==> src/rtl/cpu_pkg.sv <==
// Shared CPU definitions: writeback select encoding, writeback FSM states,
// and register-file geometry.
package cpu_pkg;

    localparam int NREG   = 32;
    localparam int REG_AW = 5;

    localparam logic [1:0] WB_ALU = 2'b00;
    localparam logic [1:0] WB_MEM = 2'b01;
    localparam logic [1:0] WB_PC  = 2'b10;
    localparam logic [1:0] WB_IMM = 2'b11;

    typedef enum logic [1:0] {
        ST_IDLE     = 2'b00,
        ST_WAIT_MEM = 2'b01,
        ST_WRITE    = 2'b10
    } wb_state_e;

    // True when a write to this register must be dropped (hard-wired zero register).
    function automatic logic is_ro_reg(input logic [REG_AW-1:0] addr, input int ro_en);
        return (ro_en != 0) && (addr == {REG_AW{1'b0}});
    endfunction

endpackage

==> src/rtl/writeback_stage.sv <==
// Writeback stage: selects the retiring value, waits on load data, drives the
// register-file write port and publishes a pending-load scoreboard.
module writeback_stage
    import cpu_pkg::*;
#(
    parameter int DATA_W      = 32,
    parameter int NREG        = cpu_pkg::NREG,
    parameter int MEM_TIMEOUT = 64,
    parameter int ZERO_REG_RO = 1
) (
    input  logic                    clk,
    input  logic                    rst,
    input  logic                    in_valid,
    output logic                    in_ready,
    input  logic [REG_AW-1:0]       in_dest,
    input  logic                    in_write_reg,
    input  logic [1:0]              in_wb_sel,
    input  logic [DATA_W-1:0]       in_alu_result,
    input  logic [DATA_W-1:0]       in_imm,
    input  logic [DATA_W-1:0]       in_pc_plus4,
    input  logic [DATA_W-1:0]       mem_rdata,
    input  logic                    mem_rvalid,
    output logic [DATA_W-1:0]       write_reg_data,
    output logic                    write_reg,
    output logic [REG_AW-1:0]       write_reg_addr,
    output logic [NREG-1:0]         busy_mask,
    output logic                    wb_err
);

    localparam int CNT_W = (MEM_TIMEOUT > 2) ? $clog2(MEM_TIMEOUT) : 1;
    localparam logic [CNT_W-1:0] CNT_LAST = CNT_W'(MEM_TIMEOUT - 1);

    wb_state_e          r_state;
    logic [DATA_W-1:0]  r_data;
    logic               r_we;
    logic [REG_AW-1:0]  r_addr;
    logic [NREG-1:0]    r_busy;
    logic               r_err;
    logic [CNT_W-1:0]   r_cnt;

    wb_state_e          w_state_nxt;
    logic [DATA_W-1:0]  w_data_nxt;
    logic               w_we_nxt;
    logic [REG_AW-1:0]  w_addr_nxt;
    logic [NREG-1:0]    w_busy_nxt;
    logic               w_err_nxt;
    logic [CNT_W-1:0]   w_cnt_nxt;
    logic               w_accept;
    logic [DATA_W-1:0]  w_sel_data;

    assign in_ready       = (r_state != ST_WAIT_MEM);
    assign w_accept       = in_valid && in_ready;
    assign write_reg_data = r_data;
    assign write_reg      = r_we;
    assign write_reg_addr = r_addr;
    assign busy_mask      = r_busy;
    assign wb_err         = r_err;

    // Non-load writeback value mux.
    always_comb begin
        w_sel_data = in_alu_result;
        case (in_wb_sel)
            WB_ALU:  w_sel_data = in_alu_result;
            WB_PC:   w_sel_data = in_pc_plus4;
            WB_IMM:  w_sel_data = in_imm;
            default: w_sel_data = in_alu_result;
        endcase
    end

    // Next-state, scoreboard and write-port computation.
    always_comb begin
        w_state_nxt = ST_IDLE;
        w_data_nxt  = r_data;
        w_we_nxt    = 1'b0;
        w_addr_nxt  = r_addr;
        w_busy_nxt  = r_busy;
        w_err_nxt   = r_err;
        w_cnt_nxt   = r_cnt;
        case (r_state)
            ST_IDLE, ST_WRITE: begin
                // A completing load releases its scoreboard bit this cycle.
                if (r_state == ST_WRITE) begin
                    w_busy_nxt[r_addr] = 1'b0;
                end else begin
                    w_busy_nxt = r_busy;
                end
                if (w_accept && in_write_reg) begin
                    w_addr_nxt = in_dest;
                    if (in_wb_sel == WB_MEM) begin
                        w_state_nxt = ST_WAIT_MEM;
                        w_cnt_nxt   = {CNT_W{1'b0}};
                        if (!is_ro_reg(in_dest, ZERO_REG_RO)) begin
                            w_busy_nxt[in_dest] = 1'b1;
                        end else begin
                            w_busy_nxt[in_dest] = 1'b0;
                        end
                    end else begin
                        w_state_nxt = ST_WRITE;
                        w_data_nxt  = w_sel_data;
                        w_we_nxt    = !is_ro_reg(in_dest, ZERO_REG_RO);
                    end
                end else begin
                    w_state_nxt = ST_IDLE;
                end
            end
            ST_WAIT_MEM: begin
                // Data arriving on the last allowed cycle still wins over the timeout.
                if (mem_rvalid) begin
                    w_state_nxt = ST_WRITE;
                    w_data_nxt  = mem_rdata;
                    w_we_nxt    = !is_ro_reg(r_addr, ZERO_REG_RO);
                    w_cnt_nxt   = {CNT_W{1'b0}};
                end else if (r_cnt == CNT_LAST) begin
                    w_state_nxt        = ST_IDLE;
                    w_err_nxt          = 1'b1;
                    w_busy_nxt[r_addr] = 1'b0;
                    w_cnt_nxt          = {CNT_W{1'b0}};
                end else begin
                    w_state_nxt = ST_WAIT_MEM;
                    w_cnt_nxt   = r_cnt + CNT_W'(1);
                end
            end
            default: begin
                w_state_nxt = ST_IDLE;
            end
        endcase
    end

    // State and output registers.
    always_ff @(posedge clk) begin
        if (rst) begin
            r_state <= ST_IDLE;
            r_data  <= {DATA_W{1'b0}};
            r_we    <= 1'b0;
            r_addr  <= {REG_AW{1'b0}};
            r_busy  <= {NREG{1'b0}};
            r_err   <= 1'b0;
            r_cnt   <= {CNT_W{1'b0}};
        end else begin
            r_state <= w_state_nxt;
            r_data  <= w_data_nxt;
            r_we    <= w_we_nxt;
            r_addr  <= w_addr_nxt;
            r_busy  <= w_busy_nxt;
            r_err   <= w_err_nxt;
            r_cnt   <= w_cnt_nxt;
        end
    end

endmodule

==> config.mk <==
export PLATFORM = asap7
export DESIGN_NAME = writeback_stage
export DESIGN_NICKNAME = d
export VERILOG_FILES = /design/src/rtl/cpu_pkg.sv /design/src/rtl/writeback_stage.sv
export SDC_FILE = /design/constraint.sdc
export NUM_CORES = 1
export LEC_CHECK = 0
export BUFFER_PORTS_ARGS = -buffer_cell BUFx2_ASAP7_75t_R
export CORE_MARGIN = 2
export CORE_UTILIZATION = 55
export CORNER = TC
export DETAILED_ROUTE_END_ITERATION = 10
export PLACE_DENSITY = 0.88
export SYNTH_ARGS = -nofsm -noshare
export SYNTH_HDL_FRONTEND = slang
export SYNTH_SLANG_ARGS = --single-unit
==> constraint.sdc <==
# times in ps, capacitances in fF
create_clock -name clk -period 800 [get_ports clk]
set_input_delay 200 -clock clk [delete_from_list [all_inputs] [get_ports clk]]
set_output_delay 200 -clock clk [all_outputs]
set_load 10 [all_outputs]
# == Word level (Yosys, flattened, before mapping) ==
# Index checks and enable logic that the tools add are counted.
# W data, S select, Z words.
# word_totals
reg_bits,79
in_bits,140
out_inout_bits,72
elab_cells,78
# op_classes
add_sub_neg,1
magnitude_cmp,4
n_eq_ne,13
n_mux,31
bitwise,6
reduce_logical,16
# ops
operator,n
$mux W32,10
$pmux W32 S2,3
$and A32 B32 Y32,2
$not A32 Y32,2
$or A32 B32 Y32,1
$mux W6,4
$lt A5 B6 Y1 const B,2
$ne A2 B2 Y1 const B,6
$pmux W6 S2,1
$demux W1 S5,2
$ge A5 B1 Y1 const B,2
$logic_not A5 Y1,2
$reduce_and A3 Y1,3
$add A6 B1 Y6 const B,1
$eq A2 B2 Y1 const B,3
$eq A6 B6 Y1 const B,1
$mux W1,6
$mux W2,3
$eq A2 B1 Y1 const B,2
$logic_and A1 B1 Y1,4
$pmux W2 S2,1
$reduce_and A4 Y1,1
$logic_not A1 Y1,2
$logic_not A2 Y1,1
6 further kinds,6

# == Logic depth before layout (Yosys ltp) ==
# Gate-level depths: netlist of the first run.
# logic_depth
ltp_word,13
ltp_mapped,7
depth_no_buf,6

# == Worst setup path before layout of the first run ==
# OpenSTA, ideal clock, no wires.
# synth_path
path_type,reg-to-output
start,register r_state[0]
end,output port in_ready
arrival_time_ps,197.2
t_required_ps,600.0
setup_slack_ps,402.8
path_stages_with_launch,5
path_cell_list,DFFHQNx1 > INVx1 > AND2x2 > INVx1 > BUFx2
# synth_via
elab_chain_len,1
# synth_lines
element,line_no,source
from (decl),writeback_stage.sv:33,wb_state_e r_state;
from (signal assigned),writeback_stage.sv:140,r_state <= w_state_nxt;
$ne A2 B1 Y1,writeback_stage.sv:51,assign in_ready = (r_state != ST_WAIT_MEM);
to (decl),writeback_stage.sv:14,"output logic in_ready,"
# Every way passes these cells.

# == Worst setup path after layout of the first run ==
# layout_path
start,input port in_wb_sel[0]
end,register r_busy[8] (netlist: busy_mask[8])
# layout_via
elab_chain_len,4
# layout_lines
element,line_no,source
from (decl),writeback_stage.sv:17,"input logic [1:0] in_wb_sel,"
$eq A2 B1 Y1,writeback_stage.sv:89,if (in_wb_sel == WB_MEM) begin
$mux W32,writeback_stage.sv:89,
$mux W32,writeback_stage.sv:87,if (w_accept && in_write_reg) begin
$pmux W32 S2,writeback_stage.sv:79,case (r_state)
to (signal assigned),writeback_stage.sv:136,r_busy <= {NREG{1'b0}};
to (signal assigned),writeback_stage.sv:144,r_busy <= w_busy_nxt;
to (decl),writeback_stage.sv:37,logic [NREG-1:0] r_busy;
# Every way passes these cells.
# A chain may end at the register's enable or synchronous reset.

==> results of run 1 <==
[stage by stage]
| stage | hold slack (ps) | total power [mW] | utilization | std cells | setup WS (ps) |
|---|---|---|---|---|---|
| after global routing | 54.0 | 0.295 | 0.714 | 870 | 256 |
| after floorplan | 51.9 | 0.188 | - | 602 | 403 |
| final | 52.7 | 0.288 | 0.714 | 870 | 266 |
| after CTS | 53.5 | 0.288 | 0.714 | 870 | 272 |
| after detailed placement | 53.6 | 0.208 | 0.698 | 856 | 205 |
| after global placement | 53.7 | 0.207 | 0.698 | 856 | 215 |
[where the power goes]
part	internal [mW]	leakage [nW]	switching [mW]	total [mW]
registers	0.122	17.5	0.00366	0.126
clock network	0.0458	2.62	0.0393	0.0852
logic	0.0355	56.2	0.0417	0.0773
total	0.204	76.3	0.0846	0.288
[path summary, 6_finish.rpt]
| path | to | cells after the start | start |
|---|---|---|---|
| max | busy_mask[8] | 6 | in_wb_sel[0] |
| min | wb_err | 1 | wb_err |
| max reg2reg | write_reg_data[23] | 7 | r_state[0] |
| min reg2reg | wb_err | 1 | wb_err |
[metal layers]
| layer | track usage | part of all wire | up-vias |
|---|---|---|---|
| M3 | 0.179 | 0.42 | 494 |
| M1 | - | - | 2408 |
| M7 | 0 | 0 | - |
| M6 | 0.000529 | 0 | 0 |
| M5 | 0.0486 | 0.074 | 2 |
| M2 | 0.177 | 0.32 | 2995 |
| M4 | 0.0779 | 0.18 | 109 |
[layout make-up]
type	instances	area (sq um)	area share
inverter	92	4.02	0.0471
timing repair buffer	214	15.7	0.184
multi-input combinational	391	38.3	0.449
sequential	79	23.0	0.270
clock inverter	1	0.0729	0.000854
tap	80	2.33	0.0273
clock buffer	13	1.88	0.0220
[cells by family after synthesis]
| family | Yosys count | share of synthesized area |
|---|---|---|
| AND/OR/NAND/NOR | 188 | 0.246 |
| buffers and inverters | 132 | 0.102 |
| flip-flops | 79 | 0.337 |
| AO/OA/AOI/OAI | 203 | 0.315 |
[cells in the final DEF, fill, tap and decap left out, drive strengths merged]
| master | Yosys | layout |
|---|---|---|
| AND2 | 41 | 41 |
| AND3 | 13 | 13 |
| AND4 | 4 | 4 |
| AO21 | 84 | 84 |
| AO221 | 1 | 1 |
| AO32 | 14 | 14 |
| AOI21 | 21 | 21 |
| AOI211 | 4 | 4 |
| AOI221 | 1 | 1 |
| BUF | 40 | 227 |
| DFFHQN | 79 | 79 |
| INV | 92 | 93 |
| NAND2 | 62 | 62 |
| NAND3 | 1 | 1 |
| NOR2 | 4 | 4 |
| OA21 | 3 | 3 |
| OA211 | 70 | 70 |
| OAI21 | 5 | 5 |
| OR2 | 44 | 44 |
| OR3 | 10 | 10 |
| OR4 | 5 | 5 |
| OR5 | 4 | 4 |
==> flow_summary_export.csv, run 1 <==
group,metric,value,unit
route,route.detailed.vias_per_inst,6.91,
floorplan,die_area,229,sq um
yosys,synthesis.nets,742,
floorplan,core_area,120,sq um
timing,finalHoldViolations,0,
route,drt_first_pass_iters,4,
yosys,yosys_register_bits,79,
route,detail_route.iter0.violations,146,
critical_path,path_delay_family,"simple AND/OR/NAND/NOR gates",
yosys,commonest_cells_in_the_netlist,"INVx1, AO21x1, DFFHQNx1",
final_layout,final_nets,927,
yosys,synth.most_common_cell,"INVx1",
global_route,grt_start_max_net_pins,66,
global_route,first_global_vias,5668,
job,drv.max_cap_violation_count,0,
route,drt_wl_total,1910,um
timing,worst_clock_skew,3.84,ps
timing,fin_tns_setup,0,ps
timing,finalWorstPathRequiredPeriod,534,ps
yosys,library_cell_occupying_the_most_area_in_the_post_synthesis_netlist,"DFFHQNx1",
route,post-route-drc-count,0,
yosys,synthesis.area,68.3,sq um
cts,cts_root_buffer,"BUFx4",
placed_design,hpwlAfterDp,1570,um
timing,max-slew-margin-rel,0.316,
yosys,synth-seq-area-share,0.337,
timing,timing.fmax,1870,MHz
critical_path,critPathBufInv,2,
critical_path,regToRegSetupSlack,413,ps
yosys,synth_async_sr_flop_share,0,
critical_path,cp.arrival,581,ps
route,detail_route.wl_per_cell,2.20,um
placed_design,postPlaceCellArea,83.4,sq um
floorplan,number_of_rows_in_the_core_area,40,
cts,number_of_gates_resized_after_cts,0,
timing,final-setup-viol-count,0,
cts,post_cts.repair.setup_buffers,0,
timing,grt_setup_unrepaired,"no",
critical_path,critical-path-slowest-cell,"INVx1",
cts,cts.sinks,79,
cts,path_clk_slew,23,ps
global_route,grt_pass1_wl,2900,um
power,worst_ir_drop_vdd,2.23,mV
yosys,synth.yosys.warnings,1,
cts,worstSkewPairLatency,63,ps
floorplan,die_height,15.1,um
route,route.layer.m2.wl,613,um
cts,cts_buffer_depth,2,
timing,final_min_period_over_clock_period,0.667,
critical_path,critical_path.max_stage_delay,110,ps
route,via_count,6008,
critical_path,crit_path_start_kind,"input port",
critical_path,endpoint_kind,"flop",
yosys,synthesis.instances,602,
floorplan,design.portCount,212,
timing,maxSlewViolCount,0,
yosys,syn_avg_cell_area,0.113,sq um
final_layout,insertedDiodeCount,0,
hold_path,min_path_type,"reg -> reg",
critical_path,critical_path.max_fanout,34,
final_layout,drive_above_1_share,0.489,
floorplan,floorplan.die.width,15.1,um
cts,cts_made_buffers,9,
yosys,synthDistinctLibCells,23,
power,p_leak,76.3,nW
status,outcome,"finished clean",
power,power_per_cell_area,3380,mW/mm^2
route,detailroute.wirelength.m4,344,um
critical_path,critical_path_required,847,ps
yosys,area_share_of_the_leading_cell_type_in_the_synthesized_netlist,0.337,
cts,cts.htree.levels,3,
final_layout,finish.instance_area,85.4,sq um
global_route,grtUsageTotal,0.0973,
placed_design,io_buffers,211,
floorplan,initial_core_util,0.571,
cts,cts.hold.buffers_added,0,
placed_design,gp_routability_congestion,0.603,
yosys,synthTopCellsByArea,"DFFHQNx1, OA211x2, AO21x1",
yosys,post_synth_top_flop,"DFFHQNx1",
final_layout,flow.area_growth_from_synthesis,25.0,%
route,drtAntennaViolNets,0,
timing,worst_pin_slew,219,ps
global_route,grt_overflow_total,0,
route,wl_m3,810,um
cts,tritoncts,"built",
final_layout,fill_cells,636,
critical_path,crit_chain,"BUFx2, INVx1, OR3x1, OR4x1, OR2x2, AOI21x1",
critical_path,critPathKind,"in -> reg",
Power figures use the tool's default switching activity.
==> run 2, diff against run 1 <==
- CORE_UTILIZATION: 55 -> 46
- PLACE_DENSITY: 0.88 -> 0.79
- clock period: 800 -> 440 ps (I/O delays scaled with it)
==> run 2 against run 1 <==
Non-clock buffer count increased by 6; clock power increased by 84%; design area increased by 0.96%; critical endpoint is now in_ready; via count decreased by 0.27%; critical path depth decreased by 2; sequential cell count unchanged; die area increased by 14%; combinational power increased by 82%.
==> flow_summary_export.csv, run 2 (synthesis results as in run 1) <==
group,metric,value,unit
timing,finalHoldViolations,0,
final_layout,final_nets,933,
route,route.detailed.vias_per_inst,6.77,
critical_path,critical_path_required,330,ps
cts,cts.hold.buffers_added,0,
final_layout,layout.cells.most_common,"BUFx2",
job,drv.max_cap_violation_count,0,
floorplan,number_of_rows_in_the_core_area,44,
cts,cts_root_buffer,"BUFx4",
placed_design,gp_routability_congestion,0.583,
floorplan,initial_core_util,0.475,
critical_path,cp_common_cell,"INVx1",
cts,tritoncts,"built",
final_layout,insertedDiodeCount,0,
power,combinational_group_share_of_total_power,0.267,
route,drtAntennaViolNets,0,
cts,cts.sinks,79,
final_layout,final_cell_count_no_fill,885,
timing,maxSlewViolCount,0,
route,detail_route.wl_per_cell,2.18,um
route,detail_route.iter0.violations,157,
floorplan,die_height,16.2,um
critical_path,critical_path.max_stage_delay,77,ps
power,power.clock.fraction,0.299,
final_layout,drive_above_1_share,0.493,
timing,max-slew-margin-rel,0.555,
status,outcome,"finished clean",
critical_path,endpoint_kind,"primary output",
power,p_leak,77.1,nW
final_layout,flow.area_growth_from_synthesis,26.2,%
global_route,grt_pass1_wl,2950,um
power,power_per_cell_area,6120,mW/mm^2
timing,fin_tns_setup,0,ps
floorplan,design.portCount,212,
placed_design,numPlacedInstances,870,
route,drt_wl_total,1930,um
critical_path,critical-path-slowest-cell,"DFFHQNx1",
global_route,grt_overflow_total,0,
critical_path,path_delay_family,"flip-flops",
placed_design,io_buffers,211,
cts,path_clk_slew,24,ps
timing,finalWorstPathRequiredPeriod,347,ps
floorplan,floorplan.die.width,16.2,um
timing,final_min_period_over_clock_period,0.789,
floorplan,core_area,144,sq um
final_layout,fill_cells,800,
route,via_count,5992,
cts,cts_made_buffers,9,
critical_path,critical_path.max_fanout,6,
global_route,grtUsageTotal,0.0866,
critical_path,critPathBufInv,3,
floorplan,die_area,262,sq um
timing,timing.fmax,2880,MHz
power,share_of_total_power_consumed_by_net_switching,0.300,
route,wl_m3,815,um
timing,grt_setup_unrepaired,"no",
hold_path,min_path_type,"reg -> reg",
power,power_frac_seq,0.434,
power,internal_power,369,uW
route,route.layer.m2.wl,635,um
placed_design,place_ws,62.3,ps
timing,worst_clock_skew,4.72,ps
timing,worst_pin_slew,142,ps
critical_path,critPathKind,"reg -> out",
timing,final-setup-viol-count,0,
critical_path,crit_chain,"INVx1, AND2x2, INVx1, BUFx2",
route,post-route-drc-count,0,
power,switchingPower,158,uW
timing,worst_setup_margin,92.7,ps
placed_design,hpwlAfterDp,1590,um
cts,cts.htree.levels,3,
cts,worstSkewPairLatency,64,ps
cts,cts_buffer_depth,2,
global_route,grt_start_max_net_pins,66,
critical_path,crit_path_start_kind,"flop",
route,drt_first_pass_iters,4,
cts,post_cts.repair.setup_buffers,0,
final_layout,layout.cells.most_common_list,"BUFx2, INVx1, AO21x1",
critical_path,cp.arrival,237,ps
power,power.total,527,uW
route,detailroute.wirelength.m4,352,um
power,worst_ir_drop_vdd,2.36,mV
cts,number_of_gates_resized_after_cts,0,
global_route,first_global_vias,5755,
[run 2: path summary, 6_finish.rpt]
check,start,to,slack [ps],depth (start not counted)
min,wb_err,wb_err,53,1
max,r_state[0],in_ready,93,4
max reg2reg,r_state[0],write_reg_data[24],110,7
min reg2reg,wb_err,wb_err,53,1
[run 2: layer usage]
metal / share of wire / GRT usage
M7: 0 / 0
M6: 0 / 0
M4: 0.18 / 0.0742
M2: 0.33 / 0.159
M3: 0.42 / 0.157
M5: 0.065 / 0.0383
[run 2: final cells by class]
class / instances / area, sq um / share of cell area
Clock inverter: 3 / 0.248 / 0.00288
Clock buffer: 12 / 1.76 / 0.0205
Timing Repair Buffer: 220 / 16.2 / 0.188
Sequential cell: 79 / 23.0 / 0.267
Multi-Input combinational cell: 391 / 38.3 / 0.445
Tap cell: 88 / 2.57 / 0.0298
Inverter: 92 / 4.02 / 0.0467
[run 2: power groups by stage]
stage          sequential (mW)  combinational (mW)  clock [mW]
2_1_floorplan            0.237               0.105           0
3_3_place_gp             0.238               0.140           0
3_5_place_dp             0.238               0.141           0
4_1_cts                  0.229               0.141       0.158
5_1_grt                  0.229               0.146       0.165
6_report                 0.229               0.141       0.157
[run 2: per-stage QoR]
stage | hold slack [ps] | instance area (sq um) | util
3_5_place_dp | 54.0 | 84.2 | 0.586
4_1_cts | 53.8 | 86.2 | 0.600
2_1_floorplan | 51.9 | 68.3 | -
6_report | 53.3 | 86.2 | 0.600
3_3_place_gp | 54.1 | 84.2 | 0.586
5_1_grt | 55.0 | 86.2 | 0.600
==> run 3, diff against run 2 <==
- ABC_AREA: not set -> 1
- CORE_UTILIZATION: 46 -> 48
- PLACE_DENSITY: 0.79 -> 0.8
- clock period: 440 -> 300 ps (I/O delays scaled with it)
==> run 3 against run 2 <==
Via count is 8.7% higher; utilization is 0.19 points higher; area after synthesis is 18% higher; clock skew is 0.24 ps lower; clock power is 54% higher; critical endpoint unchanged.
==> flow_summary_export.csv, run 3 <==
group,metric,value,unit
status,outcome,"finished clean",
final_layout,multi_input_comb_area,48.3,sq um
route,drt_first_pass_iters,4,
floorplan,design.portCount,212,
route,post-route-drc-count,0,
route,drt_wl_total,2130,um
floorplan,die_area,288,sq um
route,wl_m3,882,um
route,detail_route.wl_per_cell,2.24,um
critical_path,critical_path.max_stage_delay,73,ps
final_layout,finish.instance_area,98.5,sq um
final_layout,final_nets,991,
timing,worst_pin_slew,101,ps
cts,cts_buffer_depth,2,
yosys,commonest_cells_in_the_netlist,"INVx1, AOI21x1, DFFHQNx1",
timing,maxSlewViolCount,0,
floorplan,core_area,164,sq um
critical_path,critPathBufInv,2,
critical_path,critical_path.max_fanout,5,
placed_design,place_ws,17.9,ps
critical_path,crit_chain,"INVx3, NAND2x2, BUFx3",
final_layout,sequential_cell_area,23.1,sq um
yosys,synthTopCellsByArea,"DFFHQNx1, AOI21x1, OAI21x1",
timing,worst_setup_margin,9.47,ps
placed_design,postPlaceCellArea,96.2,sq um
power,power_per_cell_area,8290,mW/mm^2
yosys,synthesis.area,80.6,sq um
final_layout,flow.area_growth_from_synthesis,22.2,%
global_route,grtUsageTotal,0.0896,
cts,tritoncts,"built",
yosys,synthesis.instances,654,
final_layout,drive_above_1_share,0.356,
timing,timing.fmax,3440,MHz
hold_path,min_path_type,"in -> reg",
yosys,synth-seq-area-share,0.286,
cts,cts.hold.buffers_added,0,
final_layout,fill_cells,903,
global_route,first_global_vias,6099,
yosys,library_cell_occupying_the_most_area_in_the_post_synthesis_netlist,"DFFHQNx1",
timing,final-setup-viol-count,0,
route,detailroute.wirelength.m4,402,um
final_layout,layout.cells.most_common_list,"BUFx2, INVx1, AOI21x1",
timing,worst_clock_skew,4.48,ps
timing,fin_tns_setup,0,ps
yosys,yosys_register_bits,79,
placed_design,hpwlAfterDp,1760,um
power,p_leak,86.9,nW
cts,cts_root_buffer,"BUFx4",
placed_design,gp_routability_congestion,0.597,
power,worst_ir_drop_vdd,2.65,mV
yosys,syn_avg_cell_area,0.123,sq um
job,drv.max_cap_violation_count,0,
timing,finalWorstPathRequiredPeriod,291,ps
cts,cts.htree.levels,3,
yosys,synth.most_common_cell,"INVx1",
cts,cts_made_buffers,9,
critical_path,critical_path_required,225,ps
global_route,grt_pass1_wl,3230,um
yosys,area_share_of_the_leading_cell_type_in_the_synthesized_netlist,0.286,
route,drtAntennaViolNets,0,
timing,finalHoldViolations,0,
critical_path,critPathKind,"reg -> out",
floorplan,die_height,17.0,um
critical_path,crit_path_start_kind,"flop",
final_layout,utilization,0.602,
placed_design,io_buffers,211,
route,detail_route.iter0.violations,115,
critical_path,endpoint_kind,"primary output",
floorplan,number_of_rows_in_the_core_area,47,
yosys,synthesis.nets,794,
final_layout,layout.cells.most_common,"BUFx2",
critical_path,cp.arrival,216,ps
floorplan,floorplan.die.width,17.0,um
yosys,post_synth_top_flop,"DFFHQNx1",
route,via_count,6512,
route,route.layer.m2.wl,735,um
cts,worstSkewPairLatency,65,ps
timing,max-slew-margin-rel,0.685,
yosys,synth_async_sr_flop_share,0,
global_route,grt_overflow_total,0,
critical_path,path_delay_family,"flip-flops",
route,route.detailed.vias_per_inst,6.85,
timing,final_min_period_over_clock_period,0.968,
yosys,synthDistinctLibCells,32,
global_route,grt_start_max_net_pins,36,
cts,path_clk_slew,25,ps
floorplan,initial_core_util,0.492,
cts,cts.sinks,79,
critical_path,critical-path-slowest-cell,"DFFHQNx1",
power,power.total,817,uW
yosys,synth.yosys.warnings,1,
final_layout,insertedDiodeCount,0,
-- run 3: cell types whose count changed in the layout (fill, tap and decap cells not counted), sizes merged, moves of 14 or more --
cell   previous run  this run
AND2             41        18
OAI21             5        60
AO32             14         0
NOR2              4        43
AO22              0        33
OA211            70         5
AO21             84        52
OAI22             0        32
NAND2            62        43
NOR3              0        20
AOI21            21        82
OR2              44         1
BUF             232       246
-- run 3: kinds of logic after synthesis --
kind of cell	count (synthesis)	synth area share
flops	79	0.286
compound gates	275	0.396
buf+inv	149	0.116
xor+xnor	3	0.00597
simple gates	148	0.197
-- run 3: area by class of cell --
type                            instances  share of cell area
Timing Repair Buffer                  230               0.177
Sequential cell                        79               0.234
Clock buffer                           16              0.0218
Inverter                              105              0.0490
Multi-Input combinational cell        426               0.490
Tap cell                               94              0.0278
-- run 3: per-stage QoR --
stage	instances	hold slack (ps)
floorplan	654	64.3
global placement	932	65.1
detailed placement	932	66.0
CTS	949	30.0
global route	950	27.0
finish	950	31.6
-- run 3: path summary, 6_finish.rpt --
check                                   start            endpoint  slack (ps)  cells after the start
worst max-delay path               r_state[0]            in_ready           9                      3
worst min-delay path            mem_rdata[24]  write_reg_data[24]          32                      3
worst max register to register     r_state[0]       busy_mask[30]          14                      8
worst min register to register  busy_mask[22]       busy_mask[22]          66                      2
-- run 3: where the power goes --
group	switching, mW	leakage (nW)	internal, mW
clock network	0.108	2.81	0.133
logic	0.157	66.5	0.0818
registers	0.00716	17.6	0.330
-- run 3: tightest hold or removal path, delay by kind of cell --
family                 cells  cell delay, ps
AOI/OAI and AO/OA          2              22
buffers and inverters      1              16
-- run 3: what timing repair did --
action	in CTS	in global routing
hold endpoints to repair	0	0
resized for setup	1	2
pin swaps	1	0
gates cloned	0	0
setup buffers	1	1
setup endpoints to repair	1	2
-- run 3: metal layers --
metal / vias up / global-route usage
M7: - / 0
M6: 0 / 0
M5: 2 / 0.0334
M4: 100 / 0.0823
M3: 453 / 0.157
M2: 3358 / 0.173
M1: 2599 / -
